[src/rtl/sc_decoder.sv]
// Stochastic-computing decoder: counts the ones in a window of 2^LOG2_WORDS
// 32-bit bitstream words and strobes the total out once per completed window.
module sc_decoder #(
  parameter int LOG2_WORDS = 1,
  parameter int CW         = LOG2_WORDS + 6
) (
  input  logic          clk,
  input  logic          rst,
  input  logic          en_in,
  input  logic [31:0]   seq_in,
  input  logic          flush,
  output logic [CW-1:0] cnt_out,
  output logic          valid_out,
  output logic          busy
);

  // A zero-width word counter is illegal, so keep at least one bit; with
  // LOG2_WORDS=0 the last index is 0 and every word completes a window.
  localparam int            WW        = (LOG2_WORDS > 0) ? LOG2_WORDS : 1;
  localparam logic [WW-1:0] WCNT_LAST = WW'((1 << LOG2_WORDS) - 1);

  typedef enum logic {
    IDLE = 1'b0,
    ACC  = 1'b1
  } state_e;

  state_e        state_q, state_d;
  logic [5:0]    pc_r_q, pc_r_d;
  logic          pc_v_q, pc_v_d;
  logic [WW-1:0] wcnt_q, wcnt_d;
  logic [CW-1:0] acc_q, acc_d;
  logic [CW-1:0] cnt_q, cnt_d;
  logic          valid_q, valid_d;
  logic [5:0]    popcount;
  logic [CW-1:0] sum;

  // Stage 1: popcount of the incoming word.
  always_comb begin
    // NOTE: every combinational output gets a default before any branch, so no latch can be inferred.
    popcount = '0;
    for (int i = 0; i < 32; i++) begin
      popcount = popcount + 6'(seq_in[i]);
    end
    pc_v_d = en_in && !flush;
    pc_r_d = pc_v_d ? popcount : pc_r_q;
  end

  // Stage 2: window FSM and accumulator; flush beats a completing window.
  always_comb begin
    state_d = state_q;
    wcnt_d  = wcnt_q;
    acc_d   = acc_q;
    cnt_d   = cnt_q;
    valid_d = 1'b0;
    sum     = acc_q + CW'(pc_r_q);
    if (flush) begin
      state_d = IDLE;
      wcnt_d  = '0;
      acc_d   = '0;
    end else if (pc_v_q) begin
      if (wcnt_q == WCNT_LAST) begin
        cnt_d   = sum;
        valid_d = 1'b1;
        acc_d   = '0;
        wcnt_d  = '0;
        state_d = IDLE;
      end else begin
        acc_d   = sum;
        wcnt_d  = wcnt_q + WW'(1);
        state_d = ACC;
      end
    end
  end

  always_ff @(posedge clk) begin
    // NOTE: state registers use non-blocking assignments so every flop samples pre-edge values.
    if (rst) begin
      state_q <= IDLE;
      pc_r_q  <= '0;
      pc_v_q  <= 1'b0;
      wcnt_q  <= '0;
      acc_q   <= '0;
      cnt_q   <= '0;
      valid_q <= 1'b0;
    end else begin
      state_q <= state_d;
      pc_r_q  <= pc_r_d;
      pc_v_q  <= pc_v_d;
      wcnt_q  <= wcnt_d;
      acc_q   <= acc_d;
      cnt_q   <= cnt_d;
      valid_q <= valid_d;
    end
  end

  assign cnt_out   = cnt_q;
  assign valid_out = valid_q;
  assign busy      = (state_q == ACC) || pc_v_q;

endmodule

[config.mk]
export PLATFORM = asap7
export DESIGN_NAME = sc_decoder
export DESIGN_NICKNAME = d
export VERILOG_FILES = /design/src/rtl/sc_decoder.sv
export SDC_FILE = /design/constraint.sdc
export NUM_CORES = 1
export LEC_CHECK = 0
export BUFFER_PORTS_ARGS = -buffer_cell BUFx4_ASAP7_75t_R
export CORE_UTILIZATION = 50
export CORNER = TC
export CTS_CLUSTER_DIAMETER = 40
export CTS_CLUSTER_SIZE = 40
export DETAILED_ROUTE_END_ITERATION = 8
export PLACE_DENSITY = 0.87
export SKIP_LAST_GASP = 1
export SYNTH_ARGS = -nofsm -noshare
export SYNTH_HDL_FRONTEND = slang
export SYNTH_SLANG_ARGS = --single-unit
[constraint.sdc]
# times in ps, capacitances in fF
create_clock -name clk -period 800 [get_ports clk]
set_input_delay 160 -clock clk [delete_from_list [all_inputs] [get_ports clk]]
set_output_delay 160 -clock clk [all_outputs]
set_load 3 [all_outputs]
==> results of run 1 <==
==> state kept, by name (all words and copies together), names as in the netlist <==
name / count
pc_v_q: 1
pc_r_q: 6
acc_q: 7
valid_out: 1
cnt_out: 7
state_q: 1
==> metrics by stage <==
step | hold WS, ps | instance area (µm²) | util (%) | setup TNS, ps | total power, mW
floorplan | 67.1 | 25.9 | - | -29.7 | 0.189
global placement | 68.2 | 31.6 | 63.1 | -63.3 | 0.209
detailed placement | 68.7 | 31.6 | 63.1 | -95.8 | 0.212
CTS | 67.2 | 32.1 | 64.2 | 0 | 0.228
global route | 68.4 | 32.8 | 65.6 | -32.2 | 0.243
finish | 67.2 | 32.8 | 65.6 | 0 | 0.233
==> Yosys cell counts <==
master    count  share of area (%)
FAx1         29                 23
BUFx6f        2                1.1
OR5x1         1               0.45
BUFx12f       1                1.0
NOR2x1        3                1.0
AND4x2        2               0.91
INVx1        82                 14
BUFx3         1               0.34
AND4x1        1               0.40
INVx2         1               0.23
AND2x2       12                4.1
XNOR2x2       6                3.7
OR2x2         1               0.34
XNOR2x1       1               0.68
DFFHQNx1     23                 26
OR4x1         2               0.79
MAJx2         2                1.0
BUFx2         1               0.28
AO21x1        7                2.4
OA21x2        2               0.79
AO211x2       1               0.91
OA211x2      13                5.9
AND3x1        2               0.68
OAI22x1       5                2.8
NAND2x1      10                3.4
XOR2x2        3                1.9
AO32x1        1               0.45
OR3x1         4                1.4
==> path summary, 6_finish.rpt <==
path / to / slack (ps) / cells past startpoint
worst min register to register: acc_q[4] / 67 / 2
worst max register to register: acc_q[5] / 420 / 12
worst min-delay path: acc_q[4] / 67 / 2
worst max-delay path: pc_r_q[3] / 0.3 / 18
==> cell usage in the layout (no fill, tap or decap), types with 3 or more instances in the layout <==
master,netlist,final
INVx1,82,76
BUFx4,0,38
FAx1,29,29
DFFHQNx1,23,23
OA211x2,13,13
AND2x2,12,12
NAND2x1,10,10
BUFx3,1,9
AO21x1,7,7
XNOR2x2,6,6
OAI22x1,5,5
OR3x1,4,4
BUFx2,1,4
NOR2x1,3,3
XOR2x2,3,3
BUFx4f,0,3
==> worst max-delay path, stage by stage <==
cell and delay, ps:
BUFx6f 13, INVx3 7, FAx1 69, FAx1 77, FAx1 67, INVx1 22, FAx1 49, INVx1 19
FAx1 53, INVx1 19, FAx1 54, AND2x2 33, FAx1 28, FAx1 39, XNOR2x2 45, XNOR2x2 30
XNOR2x1 21, OA211x2 26
==> area by class of cell <==
class                           instances  area [µm²]
Sequential cell                        23        6.71
Fill cell                             255        17.2
Multi-Input combinational cell        108        14.7
Inverter                               83        3.95
Tap cell                               52        1.52
Timing Repair Buffer                   53        5.69
Clock buffer                            4       0.292
==> timing repair <==
| item | CTS | global route |
|---|---|---|
| hold buffers | 0 | 0 |
| setup buffers | 3 | 2 |
| pin swaps | 8 | 16 |
| resized for setup | 0 | 20 |
| endpoints found under the setup margin | 1 | 1 |
==> layer usage <==
metal,vias up,routed length (µm),GRT usage [%]
M7,-,0,0
M5,0,15,2.35
M3,99,209,13.3
M1,684,-,-
M2,966,142,12.1
M4,15,41,2.30
M6,0,0,0
==> power breakdown <==
part           switching (mW)  internal, mW
registers             0.00134        0.0391
clock network          0.0100       0.00512
logic                  0.0851        0.0919
==> cells by family after synthesis <==
kind of cell	share of synthesized area, %
adder cells (fa/ha/maj)	24.0
AND/OR/NAND/NOR	13.4
flip-flops	26.1
XOR/XNOR	6.29
AO/OA/AOI/OAI	13.3
buffers and inverters	16.9
==> results.md, run 1 <==
* Starting DRT DRC Count at 21
* Pre-CTS WS at -63.7 ps
* CORE AREA at 50.0 µm²
* Final worst slack at 0.337 ps
* Critical Path RT at between 800 and 900 ps
* WL final at 407 µm
* Die area at 84.2 µm²
* Clk_skew at approximately 4.0 ps
* Die H at 9.17 µm
* Vias/cell at around 5.5
* Initial Util at 51.4%
* # setup viols final at 0
* Max-Cap Viols at 0
* N_diodes at 0
* Layout area overhead at 27.5%
* Critical-path maximum fanout at 2
* Crit path time final at 800 ps
* First-pass GRT wire length at 706 µm
* Area of the mapped netlist at 25.7 µm²
* Crit path from: seq_in[15]
* Cells after Synth at 219
* Worst rel slew slack at 61.7%
* GP Congestion at 0.487
* Rows at 26
* Post-route DRC at 0
* Post-synth cell types at 28
* Maximum clock rate at 1.25 GHz
* Worst Hold Class: reg -> reg
* Tcrit/Tclk final at 100%
* Clk sinks at 23
* Max Buffers Root-to-Sink at 2
* Final layout net count at 337
* Sequential-to-total area share from yosys stat at 26.1%
* Status: finished clean
* PortBufs at 44
* Clk slew on worst S/H paths at 37 ps
* Worst setup SP type: input port
* Inst Count DP at 314
* Cts bufs inserted at 3
* Ys Warns at 1
* RSZ-0062 raised after global routing: yes
* Slew @ Worst Pin at between 100 and 150 ps
* Mean post-synth cell area at about 0.12 µm²
* CTS tree: done
* Io pins at 45
* Largest net degree at the start of global routing at 16
* Clock root cell: BUFx2
* Syn_nets at ~280
* H-tree depth at 1
* Non-filler cells, final at 323
* Clk Latency, worst-skew pair at 48 ps
* DP HPWL at 339 µm
* Pins Over Slew Limit at 0
* Vias in the first global route at 1,790
* Final Hold Viols at 0
* Crit end category: register
* Worst Hold Launch: acc_q[4]
* Peak supply drop at 0.00233 V
* Share of layout cells above drive strength 1 at 39.1%
* FF+latch count, synth at 23
* Initial DRT Pass Iterations at 3
* Final antenna-violating net count at 0
* Critical path class: in -> reg
* Total gr overflow at 0
* PD cells at 7090 nW/µm²
* Chip width at 9.17 µm
* Drt wl/cell at 1.26 µm
* Via count at between 1.5k and 2k
* LEAKAGE at 27.5 nW
* Reg-to-reg startpoint: acc_q[0]
* Global-route usage over all layers at 6.22%
* Critical path arrival at 836 ps
Note: power is estimated with default switching activity, not from simulation.
==> run 2: changes to the inputs <==
--- a/config.mk
+++ b/config.mk
@@ -11,6 +11,8 @@
 export CTS_CLUSTER_DIAMETER = 40
 export CTS_CLUSTER_SIZE = 40
 export DETAILED_ROUTE_END_ITERATION = 8
+export GPL_TIMING_DRIVEN = 0
+export HOLD_SLACK_MARGIN = 2.0
 export PLACE_DENSITY = 0.87
 export SKIP_LAST_GASP = 1
 export SYNTH_ARGS = -nofsm -noshare
==> results.md, run 2 (synthesis gave the netlist of run 1 again) <==
* Status: finished clean
* Chip width at 9.17 µm
* Pins Over Slew Limit at 0
* CP Cell Sequence: BUFx12f -> INVx5 -> FAx1 -> FAx1 -> FAx1 -> INVx1 -> FAx1 -> INVx1 -> FAx1 -> INVx1 -> FAx1 -> AND2x2 -> FAx1 -> FAx1 -> XNOR2x2 -> XNOR2x2 -> XNOR2x1 -> OA211x2
* CP dominant cell by count: FAx1
* Largest net degree at the start of global routing at 15
* Hold Crit Depth at 2
* Worst rel slew slack at ~73%
* DP HPWL at 370 µm
* First-pass GRT wire length at approximately 740 µm
* Max Buffers Root-to-Sink at 2
* GP Congestion at 0.489
* Worst Hold Class: reg -> reg
* Initial Util at 51.4%
* Critical path class: in -> reg
* RSZ-0062 raised after global routing: yes
* Layout area overhead at 32.1%
* Area of the multi-input gates at approximately 15 µm²
* Commonest non-fill, non-tap cell in the layout: INVx1
* M2 WL at 139 µm
* Max-Cap Viols at 0
* Clk_skew at between 4 and 5 ps
* Drt wl/cell at 1.32 µm
* CTS tree: done
* Critical path's largest stage delay at 77 ps
* Crit path time final at 796 ps
* Reg2reg end: acc_q[5]
* Peak supply drop at 0.00237 V
* Crit end category: register
* Rows at 26
* Cts hold-fix bufs at 0
* Critical Path RT at 838 ps
* Sequential Area at 6.71 µm²
* Clk slew on worst S/H paths at approximately 43 ps
* Via count at 1,731
* Reg-to-reg startpoint: pc_r_q[0]
* Final core utilization at 67.9%
* # fillers at 219
* Final layout net count at 340
* Vias/cell at 5.31
* Clk sinks at 23
* Min-Delay Endpoint: acc_q[4]
* Final antenna-violating net count at 0
* Commonest cells after routing, fill and taps aside: INVx1 (73), BUFx4 (31), FAx1 (29)
* Slew @ Worst Pin at 87.0 ps
* Worst Hold Launch: acc_q[4]
* Critical path arrival at between 800 and 900 ps
* PD cells at 7210 nW/µm²
* Placed cell areas at 31.8 µm²
* Post-route DRC at 0
* H-tree depth at 1
* WL final at between 400 and 500 µm
* LEAKAGE at between 30 and 40 nW
* Global-route usage over all layers at 6.55%
* Starting DRT DRC Count at 29
* CP top delay family: adder cells
* M3 WL at 242 µm
* Cts bufs inserted at 3
* Die H at 9.17 µm
* Final Hold Viols at 0
* Share of layout cells above drive strength 1 at 40.9%
* N_diodes at 0
* CP max-delay cell: FAx1
* PortBufs at between 40 and 50
* Die area at 84.2 µm²
* Clock root cell: BUFx2
* Maximum clock rate at 1.26 GHz
* Initial DRT Pass Iterations at 2
* M4 routed WL at 34 µm
* Critical-path maximum fanout at 2
* Worst setup SP type: input port
* CORE AREA at between 50 and 60 µm²
* R2R cell count at 12
* # setup viols final at 0
* Design Area, Final at 34.0 µm²
* Total gr overflow at 0
* Worst path depth at 18
* Critical path buffers and inverters at 5
* R2r setup slk at 422 ps
* Hold Slack at 67.5 ps
* Tcrit/Tclk final at around 100%
* Clk Latency, worst-skew pair at 50 ps
* Io pins at 45
* Vias in the first global route at 1,888
[run 2: repair_timing]
action | CTS | global route
gates resized for setup | 9 | 23
pin swaps | 15 | 18
setup buffers | 5 | 3
endpoints found under the hold margin | 0 | 0
setup endpoints to repair | 1 | 1
[run 2: worst max-delay path by stage]
stage,start,endpoint
after floorplan,seq_in[9],pc_r_q[3]
after global placement,seq_in[9],pc_r_q[3]
after detailed placement,seq_in[9],pc_r_q[3]
after CTS,seq_in[1],pc_r_q[3]
after global routing,seq_in[25],pc_r_q[3]
final,seq_in[15],pc_r_q[3]
[run 2: stage by stage]
stage          std cells  TNS [ps]  power (mW)  setup WS [ps]
5_1_grt              326     -31.8       0.254          -26.2
2_1_floorplan        219     -29.7       0.189          -29.7
3_3_place_gp         314      -182       0.200          -87.6
6_report             326         0       0.245           4.07
3_5_place_dp         314      -272       0.205           -106
4_1_cts              323         0       0.239           1.59
[run 2: cell type report]
type | count | area share [%]
Multi-Input combinational cell | 108 | 43.2
Sequential cell | 23 | 19.7
Timing Repair Buffer | 51 | 16.8
Inverter | 83 | 11.8
Tap cell | 52 | 4.46
Buffer | 5 | 2.10
Clock buffer | 4 | 1.93
[run 2: metal layers]
| layer | vias up | global-route usage, % | share of wire [%] |
|---|---|---|---|
| M1 | 690 | - | - |
| M2 | 947 | 11.4 | 32 |
| M3 | 78 | 15.5 | 56 |
| M4 | 16 | 2.16 | 7.9 |
| M5 | 0 | 2.30 | 3.0 |
| M6 | 0 | 0 | 0 |
| M7 | - | 0 | 0 |
[run 2: worst reg2reg max path, stage delays in order, from the launching register on]
cell,delay [ps]
DFFHQNx1,71
NOR2x1,23
FAx1,24
INVx1,17
FAx1,23
INVx1,18
FAx1,23
INVx1,17
FAx1,30
FAx1,65
INVx1,18
OAI22x1,16
AND2x2,24
[run 2: where the power goes]
part | switching, mW | internal (mW)
logic | 0.0867 | 0.0906
clock network | 0.0111 | 0.0162
registers | 0.00136 | 0.0391
